File: src/rtl/video_fetch_if.sv
// Display-fetch bus: line timing and mode controls in, VRAM and
// character-generator ports, and the pixel stream out.
interface video_fetch_if #(
   parameter int ADDR_WIDTH = 13
);
   logic [1:0]            mode;
   logic [5:0]            width;
   logic                  hsn;
   logic                  fsn;
   logic                  preload;
   logic [1:0]            active;
   logic [ADDR_WIDTH-1:0] vram_addr;
   logic [7:0]            vram_data;
   logic [6:0]            char_code;
   logic [3:0]            char_row;
   logic [7:0]            glyph_data;
   logic [1:0]            pixel;
   logic                  pixel_valid;

   // Fetch engine side.
   modport master (
      input  mode, width, hsn, fsn, preload, active, vram_data, glyph_data,
      output vram_addr, char_code, char_row, pixel, pixel_valid
   );

   // Timing generator / memory side.
   modport slave (
      output mode, width, hsn, fsn, preload, active, vram_data, glyph_data,
      input  vram_addr, char_code, char_row, pixel, pixel_valid
   );
endinterface

File: src/rtl/video_fetch.sv
// Per-line VRAM fetch and pixel shifter. A line is primed by the preload
// pulse, then one byte is fetched per byte period while the previous byte is
// shifted out. Text mode goes through the character generator (char_code ->
// glyph_data) and walks 12 glyph rows per character row.
module video_fetch #(
   parameter int                    ADDR_WIDTH = 13,
   parameter logic [ADDR_WIDTH-1:0] BASE_ADDR  = 13'h0400
) (
   input logic           clk,
   input logic           reset,
   video_fetch_if.master bus
);

   localparam logic [ADDR_WIDTH-1:0] ADDR_ONE  = ADDR_WIDTH'(1);
   localparam logic [ADDR_WIDTH-1:0] TEXT_STEP = ADDR_WIDTH'(32);

   typedef enum logic [1:0] {IDLE, PRIME, RUN, DONE} state_t;

   state_t                state;
   logic [1:0]            lineMode;     // 0 text, 1 1bpp, 2 2bpp (held for the line)
   logic [5:0]            lineWidth;    // 8, 16 or 32 (held for the line)
   logic [ADDR_WIDTH-1:0] rowBase;
   logic [ADDR_WIDTH-1:0] lineAddr;
   logic [ADDR_WIDTH-1:0] vramAddr;
   logic [6:0]            charCode;
   logic [3:0]            charRow;
   logic [7:0]            dataBuf;
   logic [7:0]            shifter;
   logic [5:0]            byteCnt;
   logic [4:0]            byteTimer;
   logic                  fetchData;    // vram_data is due this clock
   logic                  fetchGlyph;   // glyph_data is due this clock
   logic                  hsnReg;
   logic                  reachedRun;

   logic [1:0]            modeNorm;
   logic [5:0]            widthNorm;
   logic [4:0]            cpbLast;
   logic [4:0]            bpMask;
   logic                  lineText;
   logic                  line2bpp;
   logic                  viewport;
   logic                  hsnFall;

   assign lineText = (lineMode == 2'd0);
   assign line2bpp = (lineMode == 2'd2);
   assign viewport = (bus.active == 2'b11);
   assign hsnFall  = hsnReg & ~bus.hsn;

   // Normalise the mode/width inputs before they are captured at preload.
   always_comb begin
      modeNorm  = (bus.mode == 2'b11) ? 2'b01 : bus.mode;
      widthNorm = 6'd32;
      if (bus.mode != 2'b00 && (bus.width == 6'd8 || bus.width == 6'd16))
         widthNorm = bus.width;
   end

   // Clocks per byte minus one, and bit period minus one used as a mask
   // (both periods are powers of two).
   always_comb begin
      case (lineWidth)
         6'd8:    cpbLast = 5'd31;
         6'd16:   cpbLast = 5'd15;
         default: cpbLast = 5'd7;
      endcase
      bpMask = line2bpp ? (cpbLast >> 2) : (cpbLast >> 3);
   end

   // Line state machine, fetch pipeline and row bookkeeping.
   always_ff @(posedge clk) begin
      if (reset) begin
         state      <= IDLE;
         lineMode   <= 2'd1;
         lineWidth  <= 6'd32;
         rowBase    <= BASE_ADDR;
         lineAddr   <= BASE_ADDR;
         vramAddr   <= BASE_ADDR;
         charCode   <= '0;
         charRow    <= '0;
         dataBuf    <= '0;
         shifter    <= '0;
         byteCnt    <= '0;
         byteTimer  <= '0;
         fetchData  <= 1'b0;
         fetchGlyph <= 1'b0;
         hsnReg     <= 1'b1;
         reachedRun <= 1'b0;
      end else begin
         hsnReg     <= bus.hsn;
         fetchData  <= 1'b0;
         fetchGlyph <= 1'b0;

         // Fetch pipeline: data one clock after the address, glyph one more.
         if (fetchData) begin
            if (lineText) begin
               charCode   <= bus.vram_data[6:0];
               fetchGlyph <= 1'b1;
            end else begin
               dataBuf <= bus.vram_data;
            end
         end
         if (fetchGlyph)
            dataBuf <= bus.glyph_data;

         if (!bus.fsn) begin
            // Frame restart overrides everything else.
            state      <= IDLE;
            rowBase    <= BASE_ADDR;
            lineAddr   <= BASE_ADDR;
            vramAddr   <= BASE_ADDR;
            charRow    <= '0;
            reachedRun <= 1'b0;
            fetchData  <= 1'b0;
            fetchGlyph <= 1'b0;
         end else if (hsnFall) begin
            // End of line: advance the row only if the line was displayed.
            if (reachedRun) begin
               if (lineText) begin
                  if (charRow == 4'd11) begin
                     charRow  <= '0;
                     rowBase  <= rowBase + TEXT_STEP;
                     lineAddr <= rowBase + TEXT_STEP;
                  end else begin
                     charRow  <= charRow + 4'd1;
                     lineAddr <= rowBase;
                  end
               end else begin
                  rowBase  <= rowBase + ADDR_WIDTH'(lineWidth);
                  lineAddr <= rowBase + ADDR_WIDTH'(lineWidth);
               end
            end else begin
               lineAddr <= rowBase;
            end
            reachedRun <= 1'b0;
            state      <= IDLE;
         end else begin
            case (state)
               IDLE: begin
                  if (bus.preload) begin
                     lineMode  <= modeNorm;
                     lineWidth <= widthNorm;
                     vramAddr  <= lineAddr;
                     fetchData <= 1'b1;
                     state     <= PRIME;
                  end
               end
               PRIME: begin
                  if (viewport) begin
                     shifter    <= dataBuf;
                     lineAddr   <= lineAddr + ADDR_ONE;
                     vramAddr   <= lineAddr + ADDR_ONE;
                     fetchData  <= 1'b1;
                     byteCnt    <= 6'd1;
                     byteTimer  <= cpbLast;
                     reachedRun <= 1'b1;
                     state      <= RUN;
                  end
               end
               RUN: begin
                  if (!viewport) begin
                     state <= DONE;
                  end else if (byteTimer == 5'd0) begin
                     if (byteCnt == lineWidth) begin
                        state <= DONE;
                     end else begin
                        shifter   <= dataBuf;
                        lineAddr  <= lineAddr + ADDR_ONE;
                        byteCnt   <= byteCnt + 6'd1;
                        byteTimer <= cpbLast;
                        // The byte after this one, unless the line is complete.
                        if ((byteCnt + 6'd1) < lineWidth) begin
                           vramAddr  <= lineAddr + ADDR_ONE;
                           fetchData <= 1'b1;
                        end
                     end
                  end else begin
                     byteTimer <= byteTimer - 5'd1;
                     if ((byteTimer & bpMask) == 5'd0)
                        shifter <= line2bpp ? {shifter[5:0], 2'b00}
                                            : {shifter[6:0], 1'b0};
                  end
               end
               default: ;   // DONE waits for the hsn edge
            endcase
         end
      end
   end

   // Pixel stream is only meaningful in the viewport while running.
   always_comb begin
      bus.pixel       = 2'b00;
      bus.pixel_valid = 1'b0;
      if (state == RUN && viewport) begin
         bus.pixel_valid = 1'b1;
         bus.pixel       = line2bpp ? shifter[7:6] : {1'b0, shifter[7]};
      end
   end

   assign bus.vram_addr = vramAddr;
   assign bus.char_code = charCode;
   assign bus.char_row  = charRow;

endmodule

File: src/flat_wrapper.sv
// flat-port wrapper written by rule: the top's interface ports become plain ports
module video_fetch_flat 
#(
   parameter int                    ADDR_WIDTH = 13,
   parameter logic [ADDR_WIDTH-1:0] BASE_ADDR  = 13'h0400
)
  (clk, reset, bus_mode, bus_width, bus_hsn, bus_fsn, bus_preload, bus_active, bus_vram_data, bus_glyph_data, bus_vram_addr, bus_char_code, bus_char_row, bus_pixel, bus_pixel_valid);
  video_fetch_if #(.ADDR_WIDTH(ADDR_WIDTH)) bus_i ();
  input logic clk;
  input logic reset;
  input wire logic [$bits(bus_i.mode)-1:0] bus_mode;
  input wire logic [$bits(bus_i.width)-1:0] bus_width;
  input wire logic [$bits(bus_i.hsn)-1:0] bus_hsn;
  input wire logic [$bits(bus_i.fsn)-1:0] bus_fsn;
  input wire logic [$bits(bus_i.preload)-1:0] bus_preload;
  input wire logic [$bits(bus_i.active)-1:0] bus_active;
  input wire logic [$bits(bus_i.vram_data)-1:0] bus_vram_data;
  input wire logic [$bits(bus_i.glyph_data)-1:0] bus_glyph_data;
  output wire logic [$bits(bus_i.vram_addr)-1:0] bus_vram_addr;
  output wire logic [$bits(bus_i.char_code)-1:0] bus_char_code;
  output wire logic [$bits(bus_i.char_row)-1:0] bus_char_row;
  output wire logic [$bits(bus_i.pixel)-1:0] bus_pixel;
  output wire logic [$bits(bus_i.pixel_valid)-1:0] bus_pixel_valid;
  assign bus_i.mode = bus_mode;
  assign bus_i.width = bus_width;
  assign bus_i.hsn = bus_hsn;
  assign bus_i.fsn = bus_fsn;
  assign bus_i.preload = bus_preload;
  assign bus_i.active = bus_active;
  assign bus_i.vram_data = bus_vram_data;
  assign bus_i.glyph_data = bus_glyph_data;
  assign bus_vram_addr = bus_i.vram_addr;
  assign bus_char_code = bus_i.char_code;
  assign bus_char_row = bus_i.char_row;
  assign bus_pixel = bus_i.pixel;
  assign bus_pixel_valid = bus_i.pixel_valid;
  video_fetch #(.ADDR_WIDTH(ADDR_WIDTH), .BASE_ADDR(BASE_ADDR)) u_core (.clk(clk), .reset(reset), .bus(bus_i));
endmodule
File: config.mk
export PLATFORM = ihp-sg13g2
export DESIGN_NAME = video_fetch_flat
export DESIGN_NICKNAME = d
export VERILOG_FILES = /design/src/rtl/video_fetch_if.sv /design/src/rtl/video_fetch.sv /design/src/flat_wrapper.sv
export SDC_FILE = /design/constraint.sdc
export NUM_CORES = 1
export LEC_CHECK = 0
export CORE_ASPECT_RATIO = 0.9
export CORE_MARGIN = 25
export CORE_UTILIZATION = 53
export CTS_CLUSTER_DIAMETER = 30
export CTS_CLUSTER_SIZE = 6
export DETAILED_ROUTE_END_ITERATION = 6
export DONT_BUFFER_PORTS = 1
export GPL_ROUTABILITY_DRIVEN = 0
export PLACE_DENSITY_LB_ADDON = 0.08
export SETUP_SLACK_MARGIN = 0.02
export SLEW_MARGIN = 25
export SYNTH_ARGS = -nofsm -noshare
export SYNTH_HDL_FRONTEND = slang
export SYNTH_SLANG_ARGS = --single-unit
File: constraint.sdc
create_clock -name clk -period 4 [get_ports clk]
set_clock_uncertainty 0.05 [all_clocks]
set_input_delay 0.8 -clock clk [delete_from_list [all_inputs] [get_ports clk]]
set_output_delay 0.8 -clock clk [all_outputs]
set_load 0.02 [all_outputs]
# --- Word-level counts from Yosys, hierarchy flattened ---
# Cells that the tools add are included.
totals:
  inputBits: 31
  elab_cells: 138
  out_inout_bits: 27
  register_bits: 91
op_classes:
  n_reduce_logical: 26
  n_eq_ne: 26
  bitwise: 6
  addsub: 6
  mux: 57
  magnitude_cmp: 1
op_table:
  columns: ["operator", "n"]
  rows:
  - ["2-to-1 mux 13 bit", 13]
  - ["2-to-1 mux 8 bit", 9]
  - ["one-hot mux 13 bit (3 select lines)", 1]
  - ["2-to-1 mux 6 bit", 5]
  - ["one-hot mux 13 bit (2 select lines)", 1]
  - ["2-to-1 mux 5 bit", 4]
  - ["one-hot mux 5 bit (2 select lines)", 2]
  - ["2-to-1 mux 2 bit", 8]
  - ["one-hot mux 8 bit (2 select lines)", 1]
  - ["AND reduction 7 bit", 2]
  - ["adder 13 x 1 -> 13 bit, second input constant", 1]
  - ["adder 13 x 6 -> 13 bit", 1]
  - ["adder 13 x 6 -> 13 bit, second input constant", 1]
  - ["== test 6 x 4 -> 1 bit, second input constant", 2]
  - ["== test 6 x 5 -> 1 bit, second input constant", 2]
  - ["!= test 3 x 1 -> 1 bit, second input constant", 4]
  - ["one-hot mux 6 bit (2 select lines)", 1]
  - ["logical NOT 5 bit", 2]
  - ["!= test 2 x 1 -> 1 bit, second input constant", 5]
  - ["AND reduction 5 bit", 2]
  - ["!= test 3 bit, second input constant", 3]
  - ["== test 2 bit, second input constant", 4]
  - ["2-to-1 mux 1 bit", 8]
  - ["AND reduction 8 bit", 1]
  - ["other kinds (27)", 39]

# --- Logic depth before layout (Yosys ltp) ---
# Gate-level depths: netlist of run 1.
depth:
  word_depth: 9
  ltp_mapped: 11
  depth_no_buf: 7

# --- Worst setup path after synthesis of run 1 ---
# No wires, ideal clock.
synth_path:
  path_type: "input-to-output"
  startpoint: "in bus_active[1]"
  endpoint: "out bus_pixel[1]"
  slack_ns: 1.868
  required_ns: 3.150
  path_stages: 3
  arrival_ns: 1.282
  path_buffers: 0
  path_cell_list: "nand2_1 > nor2_1 > and3_1"
synth_between:
  elab_chain_len: 3
synth_lines:
  columns: ["element", "line_no", "text"]
  rows:
  - ["start: declaration", "flat_wrapper.sv:16", "input wire logic [$bits(bus_i.active)-1:0] bus_active;"]
  - ["== test 2 bit", "video_fetch.sv:47", "assign viewport = (bus.active == 2'b11);"]
  - ["logical AND 1 bit", "video_fetch.sv:193", "if (state == RUN && viewport) begin"]
  - ["2-to-1 mux 2 bit", "video_fetch.sv:193", null]
  - ["end: declaration", "flat_wrapper.sv:22", "output wire logic [$bits(bus_i.pixel)-1:0] bus_pixel;"]
# No other way between the ends.

# --- Worst setup path after layout of run 1 ---
layout_path:
  startpoint: "reg u_core.state[1]"
  endpoint: "out bus_pixel[1]"
layout_between:
  elab_chain_len: 3
layout_lines:
  columns: ["element", "line_no", "text"]
  rows:
  - ["start: declaration", "video_fetch.sv:19", "state_t state;"]
  - ["start signal: assignment", "video_fetch.sv:72", "state <= IDLE;"]
  - ["start signal: assignment", "video_fetch.sv:107", "state <= IDLE;"]
  - ["start signal: assignment", "video_fetch.sv:135", "state <= IDLE;"]
  - ["== test 2 bit", "video_fetch.sv:193", null]
  - ["logical AND 1 bit", "video_fetch.sv:193", null]
  - ["2-to-1 mux 2 bit", "video_fetch.sv:193", null]
# No other way between the ends.

==> impl_results.md, run 1 <==
* Status: finished, violations left
* Failing checks: fanout limit
* Synthesized netlist cell count at about 640
* Worst skew pair latency at 0.30 ns
* Vias in the first global route at 4299
* Critical Path End Type: output port
* Worst slew pin tran at 0.412 ns
* Multi-input logic area at 4600 µm²
* Metal3 WL at around 7.7 mm
* Post-synthesis compound-gate area fraction at 12.4%
* RSZ-0062 raised after global routing: no
* Root buffer cell: buf_8
* IO Count at 58
* Setup-failing EPs final at 0
* CTS buffer count at 17
* Critical Path AT at 1.56 ns
* Clock buffer depth at 2
* Fin cells at 732
* Worst IR Drop VDD at 0.00388 V
* Simple-gate portion of the synthesized area at 28.4%
* Fin. max-slew vios at 0
* Ranking of synthesized cells by area: dfrbpq_1, nand2_1, nor2_1
* Flops & latches, synth at 87
* Area growth, synth to finish at 12.2%
* Mux cell area share after synthesis at 0.384%
* Via-per-instance ratio at roughly 5.9
* Period utilization at about 60%
* Die area at between 30000 and 40000 µm²
* Relative slew slack at 83.6%
* FMAX at approximately 0.42 GHz
* Metal4 wire length at 332 µm
* Yosys cell types at 36
* N_taps at 0
* Setup TNS at 0 ns
* P_leak at 474 nW
* XOR/XNOR Fraction of Synth Area at under 10%
* Largest net degree at the start of global routing at 43
* Critical path type: reg2out
* H-Tree Depth at 4
* DIE HEIGHT at 177 µm
* Drt initial violations at 234
* Antenna Nets Post-Route at 0
* Row count at 33
* Sink Count at 87
* Final instance area at 10600 µm²
* Synth top area share at between 40% and 50%
* Synth Area per Inst at 14.8 µm²
* HPWL Detailed at between 10 and 15 mm
* Post-cts sizing count at 0
* Register Area at between 4000 and 5000 µm²
* PD cells at between 200 and 250 nW/µm²
* Clock slew at reported path FFs at ~0.03 ns
* GRT Resource Usage Total at 7.04%
* CP required at between 3 and 4 ns
* GRT overflow at 0
* Fillcell total at 943
* Max-fanout violation count at 1
* Initial Util at between 50% and 60%
* N_diodes at 0
* Top FF cell, synth: dfrbpq_1
* Post-DR wirelength/cell at 23.3 µm
* Pre-CTS setup slack at approximately 1.7 ns
* Total core area at roughly 17000 µm²
* Type of origin of the critical path: flop
* Port Buf Inserts at 0
* DRC at 0
* Wl on Metal2 at 9.08 mm
* Worst Hold Class: reg2reg
* Die Span X at 191 µm
* WL final at 17.1 mm
* Via total after detailed routing at 4290
* Critical path fanouts, max at 8
* Sequential area share after synthesis at 45.1%
* # Post-CTS Setup Buffers at 0
* Dpl cells at 706
* Placement-stage cell area at 9800 µm²
* Max-cap violations at 0
* First-pass GRT wire length at 27.5 mm
* Initial antenna violation count at 0
* Ys Warns at 1
* Max layer used: Metal5
* Final hold vios at 0
* Layout cell share with drive strength beyond 1 at between 3 and 4%
* WHS at 0.225 ns
* CTS tree: built
* Synth area leader: dfrbpq_1
* Fin worst setup slack at 1.59 ns
* Largest family of logic cells by synthesized area: simple AND/OR/NAND/NOR gates
* Synthesized cell area at 9440 µm²
* Pre-Repair DR Iteration Count at 4
* Fin nets at between 700 and 800
* Tmin final at 2.41 ns
* CTS Hold Bufs at 0
[power by group]
group / internal [W] / switching, W
logic: 0.0000244 / 0.0000475
registers: 0.00119 / 0.0000105
clock network: 0.000605 / 0.000283
total: 0.00182 / 0.000341
[final cells by class]
class	instances	area share [%]
Sequential cell	87	40.2
Clock buffer	17	7.07
Timing Repair Buffer	30	2.05
Clock inverter	9	0.462
Multi-Input combinational cell	487	43.5
Inverter	15	0.771
Tie cell	87	5.96
[metal layers]
metal | global-route usage, % | vias up
Metal5 | 0 | -
Metal4 | 0.0266 | 2
Metal3 | 11.4 | 72
Metal2 | 17.4 | 1916
Metal1 | - | 2300
[state kept, by name (all words and copies together), names as in the netlist, 2 cells and up]
register	cells
u_core.state	2
u_core.lineWidth	3
u_core.byteCnt	6
u_core.byteTimer	5
u_core.bus.char_row	4
u_core.bus.char_code	7
u_core.shifter	8
u_core.dataBuf	8
u_core.rowBase	12
u_core.lineAddr	13
u_core.lineMode	2
u_core.bus.vram_addr	13
[cell usage in the layout, fill, tap and decap left out, types with 2 or more instances in the layout]
| cell | n |
|---|---|
| and2_1 | 22 |
| or2_1 | 7 |
| a22oi_1 | 8 |
| and3_1 | 4 |
| nor2_1 | 78 |
| buf_1 | 30 |
| a21oi_2 | 2 |
| tiehi | 87 |
| nand2_1 | 82 |
| and4_1 | 4 |
| a221oi_1 | 5 |
| nor3_2 | 2 |
| inv_1 | 24 |
| nand3b_1 | 2 |
| nor2b_1 | 19 |
| mux2_1 | 2 |
| nor3_1 | 32 |
| or3_1 | 3 |
| a21o_1 | 6 |
| buf_16 | 16 |
| nor4_1 | 11 |
| nand4_1 | 7 |
| nand2b_1 | 18 |
| a21oi_1 | 60 |
| xor2_1 | 28 |
| dfrbpq_1 | 87 |
| o21ai_1 | 40 |
| xnor2_1 | 21 |
| nand3_1 | 20 |
[metrics by stage]
step | total power [W] | util (%)
after detailed placement | 0.00128 | 56.0
after floorplan | 0.00127 | -
after global placement | 0.00128 | 56.0
after CTS | 0.00218 | 60.6
after global routing | 0.00223 | 60.6
final | 0.00216 | 60.6
[worst max-delay path, cell delays in order (launching register included)]
cell and delay, ns:
dfrbpq_1 0.23, buf_1 0.14, nand2b_1 0.25, nor2_1 0.36, and3_1 0.28
[cells in the mapped netlist (all sizes together), types with 11 or more instances]
cell	instances
a21oi	62
and2	22
buf	46
dfrbpq	87
inv	15
nand2	82
nand2b	19
nand3	20
nor2	79
nor2b	20
nor3	34
nor4	11
o21ai	40
xnor2	21
xor2	28
[path summary, 6_finish.rpt]
check | from | slack, ns | cells after the start | end
worst max-delay path | u_core.state[1] | 1.59 | 4 | bus_pixel[1]
worst min-delay path | u_core.rowBase[2] | 0.22 | 1 | u_core.rowBase[2]
worst max register to register | u_core.state[0] | 1.87 | 11 | u_core.bus.vram_addr[9]
worst min register to register | u_core.rowBase[2] | 0.22 | 1 | u_core.rowBase[2]
[logic make-up after synthesis]
| kind of cell | count (synthesis) |
|---|---|
| simple gates | 315 |
| compound gates | 121 |
| flops | 87 |
| buf+inv | 61 |
| xor+xnor | 49 |
| mux | 2 |
| other cells | 1 |
Note: power is estimated with default switching activity, not from simulation.
==> inputs of run 2 (changes only) <==
==> constraint.sdc (replaced) <==
create_clock -name clk -period 2 [get_ports clk]
set_clock_uncertainty 0.05 [all_clocks]
set_input_delay 0.4 -clock clk [delete_from_list [all_inputs] [get_ports clk]]
set_output_delay 0.4 -clock clk [all_outputs]
set_load 0.02 [all_outputs]
==> impl_results.md, run 2 (synthesis gave the netlist of run 1 again) <==
* Status: finished, violations left
* Failing checks: fanout limit
* PD cells at 404 nW/µm²
* Worst reg-to-reg path cell count at 7
* Critical Path Slowest Stage Cell: nor4_1
* Max incr delay on CP at 0.38 ns
* DRC at 0
* Post-DR wirelength/cell at 23.8 µm
* WHS at 0.111 ns
* Fin worst setup slack at approximately 0.23 ns
* Clock slew at reported path FFs at ~0.03 ns
* First-pass GRT wire length at 28.5 mm
* Sink Count at between 80 and 90
* Hold endpoint: u_core.byteCnt[1]
* Fillcell total at 926
* CTS buffer count at 17
* Drt initial violations at 265
* Critical Path End Type: flop
* Die area at 33700 µm²
* Setup TNS at 0 ns
* Relative slew slack at 82.3%
* Critical path type: reg2reg
* Critical Path AT at 1.88 ns
* CTS Hold Bufs at 0
* Reg-to-Reg Start: u_core.byteTimer[0]
* Dpl cells at about 720
* WL final at 17.7 mm
* Multi-input logic area at 4600 µm²
* Most frequent cells in the layout: dfrbpq_1, tiehi, nand2_1
* Via-per-instance ratio at 5.87
* N_taps at 0
* Initial Util at 54.0%
* Via total after detailed routing at approximately 4400
* Antenna Nets Post-Route at 0
* Max-fanout violation count at 1
* Worst slew pin tran at 0.443 ns
* Port Buf Inserts at 0
* Register Area at 4260 µm²
* Post-cts sizing count at 0
* Tmin final at approximately 1.8 ns
* WHS Path Cells at 1
* FMAX at 0.565 GHz
* Row count at 33
* R2R Setup Slk at 0.23 ns
* Total core area at 17500 µm²
* GRT Resource Usage Total at 7.27%
* RSZ-0062 raised after global routing: no
* Type of origin of the critical path: flop
* Fin cells at 742
* Crit path buf inv count at 0
* Largest net degree at the start of global routing at 43
* Worst Hold Class: in2reg
* Critical path's most frequent cell: nor4_1
* N_diodes at 0
* Setup-failing EPs final at 0
* IO Count at 58
* Area growth, synth to finish at 13.0%
* Final hold vios at 0
* Fin nets at 766
* Worst reg2reg path endpoint: u_core.lineAddr[12]
* Vias in the first global route at 4475
* CP required at 2.11 ns
* Layout cell share with drive strength beyond 1 at 3.23%
* Clock buffer depth at 2
* CTS tree: built
* Critical path's top delay family: simple AND/OR/NAND/NOR gates
* Initial antenna violation count at 0
* Die Span X at approximately 190 µm
* Worst IR Drop VDD at 0.0145 V
* GRT overflow at 0
* HPWL Detailed at 13.8 mm
* Worst skew pair latency at a little under 0.3 ns
* Root buffer cell: buf_8
* DIE HEIGHT at 177 µm
* Max-cap violations at 0
* Pre-Repair DR Iteration Count at 4
* H-Tree Depth at 4
* P_leak at 473 nW
* Critical path fanouts, max at 6
* # Post-CTS Setup Buffers at 0
* HP Start: reset
* Period utilization at between 80% and 90%
* Fin. max-slew vios at 0
* Pre-CTS setup slack at around 0.23 ns
* Worst-path cell chain: nor4_1 > nor2b_1 > a21oi_2 > nor4_1 > nand3_1 > xor2_1 > o21ai_1
## run 2: cell types whose count changed in the layout (fill, tap and decap cells not counted)
cell   change
buf_1     +10
## run 2: layout make-up
class / instances / share of cell area [%]
multi-input combinational: 487 / 43.2
sequential: 87 / 39.9
clock buffer: 17 / 7.02
tie: 87 / 5.92
timing repair buffer: 40 / 2.72
inverter: 15 / 0.765
clock inverter: 9 / 0.459
## run 2: how the worst max path moves through the flow
stage               slack [ns]  cells past startpoint                  end           startpoint
floorplan                 0.44                     11    u_core.shifter[0]      u_core.state[0]
global placement          0.26                      8  u_core.lineAddr[12]  u_core.lineWidth[3]
detailed placement        0.23                      7  u_core.lineAddr[12]  u_core.byteTimer[0]
CTS                       0.21                      7  u_core.lineAddr[12]  u_core.byteTimer[0]
global route              0.03                      7  u_core.lineAddr[12]  u_core.byteTimer[0]
finish                    0.23                      7  u_core.lineAddr[12]  u_core.byteTimer[0]
## run 2: routing by layer
layer / up-vias / routed length [µm] / part of all wire (%) / GRT usage, %
Metal5: - / 0 / 0 / 0
Metal3: 68 / 8140 / 46 / 12.0
Metal2: 1971 / 9290 / 53 / 17.7
Metal4: 0 / 247 / 1.4 / 0
Metal1: 2314 / - / - / -
## run 2: metrics by stage
step                utilization, %  area [µm²]  power, W
floorplan                        -       10100   0.00254
detailed placement            56.5        9870   0.00256
global route                  61.0       10700   0.00444
CTS                           61.0       10700   0.00435
global placement              56.5        9870   0.00256
finish                        61.0       10700   0.00432
## run 2: power by group
part	internal (W)	switching, W
Combinational	0.0000515	0.0000961
Sequential	0.00237	0.0000211
Clock	0.00121	0.000563
## run 2: worst register-to-register path, stage by stage, from the launching register on
cell      delay (ns)
dfrbpq_1        0.21
nor4_1          0.30
nor2b_1         0.19
a21oi_2         0.14
nor4_1          0.38
nand3_1         0.17
xor2_1          0.12
o21ai_1         0.08
==> inputs of run 3 (changes only) <==
==> constraint.sdc (replaced) <==
create_clock -name clk -period 1.81 [get_ports clk]
set_clock_uncertainty 0.05 [all_clocks]
set_input_delay 0.362 -clock clk [delete_from_list [all_inputs] [get_ports clk]]
set_output_delay 0.362 -clock clk [all_outputs]
set_load 0.02 [all_outputs]
==> impl_results.md, run 3 (synthesis gave the netlist of run 1 again) <==
* Status: finished, violations left
* Failing checks: fanout limit
* Die Span X at 191 µm
* First-pass GRT wire length at 28.6 mm
* Initial Util at between 50 and 60%
* Row count at 33
* Critical Path End Type: flop
* Critical path fanouts, max at 8
* Antenna Nets Post-Route at 0
* Setup-failing EPs final at 0
* GRT overflow at 0
* Metal4 Use GR at 0%
* WL final at ~17 mm
* DIE HEIGHT at 177 µm
* Worst skew pair latency at about 0.30 ns
* Initial antenna violation count at 0
* P_leak at around 460 nW
* Fin worst setup slack at 0.174 ns
* Pre-Repair DR Iteration Count at 4
* Worst IR Drop VDD at roughly 0.008 V
* Critical path type: reg2reg
* Largest net degree at the start of global routing at 43
* Via-per-instance ratio at ~5.8
* Fillcell total at 957
* Fin. max-slew vios at 0
* N_taps at 0
* IO Count at 58
* N_diodes at 0
* Port Buf Inserts at 0
* Max-cap violations at 0
* DRC at 0
* Sink Count at 87
* Worst Hold Class: in2reg
* Clock buffer depth at 2
* Tmin final at 1.64 ns
* Worst slew pin tran at 0.285 ns
* Most frequent cells in the layout: dfrbpq_1, tiehi, nand2_1
* Post-DR wirelength/cell at approximately 23 µm
* Metal3 Resource Use GR at roughly 12%
* Die area at 33700 µm²
* CP required at between 1.5 and 2 ns
* Clock slew at reported path FFs at 0.03 ns
* Gr busiest metal: Metal2
* CTS tree: built
* Pre-CTS setup slack at 0.122 ns
* Vias in the first global route at roughly 4500
* HPWL Detailed at 13.7 mm
* Register Area at 4260 µm²
* Multi-input logic area at 4650 µm²
* FMAX at 0.611 GHz
* Root buffer cell: buf_8
* CTS Hold Bufs at 0
* CTS buffer count at 17
* Layout cell share with drive strength beyond 1 at 4.52%
* Total core area at between 15000 and 20000 µm²
* GRT Resource Usage Total at 7.27%
* WHS at 0.0697 ns
* Setup TNS at 0 ns
* Period utilization at 90.4%
* Via total after detailed routing at about 4300
* Max-fanout violation count at 1
* Final hold vios at 0
* Area growth, synth to finish at 14.3%
* RSZ-0062 raised after global routing: yes
* Critical Path AT at 1.76 ns
* H-Tree Depth at 4
* Fin nets at 777
* Drt initial violations at 270
* Relative slew slack at 88.6%
* Type of origin of the critical path: flop
* GR Metal2 Demand/Resource at 17.5%
* PD cells at 442 nW/µm²
[run 3: cell types whose count changed in the layout (fill, tap and decap cells not counted), moves of 3 or more]
cell,before,now
buf_2,0,3
buf_1,40,48
nor3_1,32,29
nor3_2,2,5
[run 3: where the power goes]
group / switching (W) / internal [W]
Clock: 0.000628 / 0.00134
Sequential: 0.0000240 / 0.00262
Combinational: 0.000106 / 0.0000593
Total: 0.000758 / 0.00402
[run 3: cell type report]
| type | instances | area share (%) |
|---|---|---|
| Timing Repair Buffer | 51 | 3.48 |
| Sequential cell | 87 | 39.5 |
| Tie cell | 87 | 5.85 |
| Inverter | 15 | 0.756 |
| Clock buffer | 17 | 6.94 |
| Clock inverter | 9 | 0.454 |
| Multi-Input combinational cell | 487 | 43.1 |
[run 3: final timing paths]
check             slack, ns  depth (start not counted)                       to         startpoint
hold reg to reg        0.23                          1        u_core.rowBase[2]  u_core.rowBase[2]
hold / removal         0.07                          1        u_core.byteCnt[3]              reset
setup reg to reg       0.17                          9  u_core.bus.vram_addr[3]  u_core.byteCnt[1]
setup / recovery       0.17                          9  u_core.bus.vram_addr[3]  u_core.byteCnt[1]
[run 3: worst max-delay path, stage by stage, from the launching register on]
cell and delay, ns:
dfrbpq_1 0.25, nand3_1 0.13, buf_1 0.14, nor2_1 0.11, a21o_1 0.13, nand4_1 0.16
a21o_2 0.22, buf_1 0.15, and2_1 0.10, nor3_1 0.07
[run 3: metal layers]
| layer | routed length, µm | up-vias |
|---|---|---|
| Metal1 | - | 2337 |
| Metal2 | 9100 | 1917 |
| Metal3 | 8060 | 85 |
| Metal4 | 303 | 4 |
| Metal5 | 33 | - |
[run 3: what timing repair did]
| item | 4_1_cts | 5_1_grt |
|---|---|---|
| setup buffers | 0 | 0 |
| resized for setup | 0 | 8 |
| setup endpoints to repair | 0 | 21 |
[run 3: metrics by stage]
step                cells  power (W)  area, µm²  utilization (%)
detailed placement    727    0.00283       9950             56.9
floorplan             722    0.00281      10100                -
CTS                   753    0.00481      10800             61.5
finish                753    0.00478      10800             61.8
global route          753    0.00493      10800             61.8
global placement      727    0.00283       9950             56.9
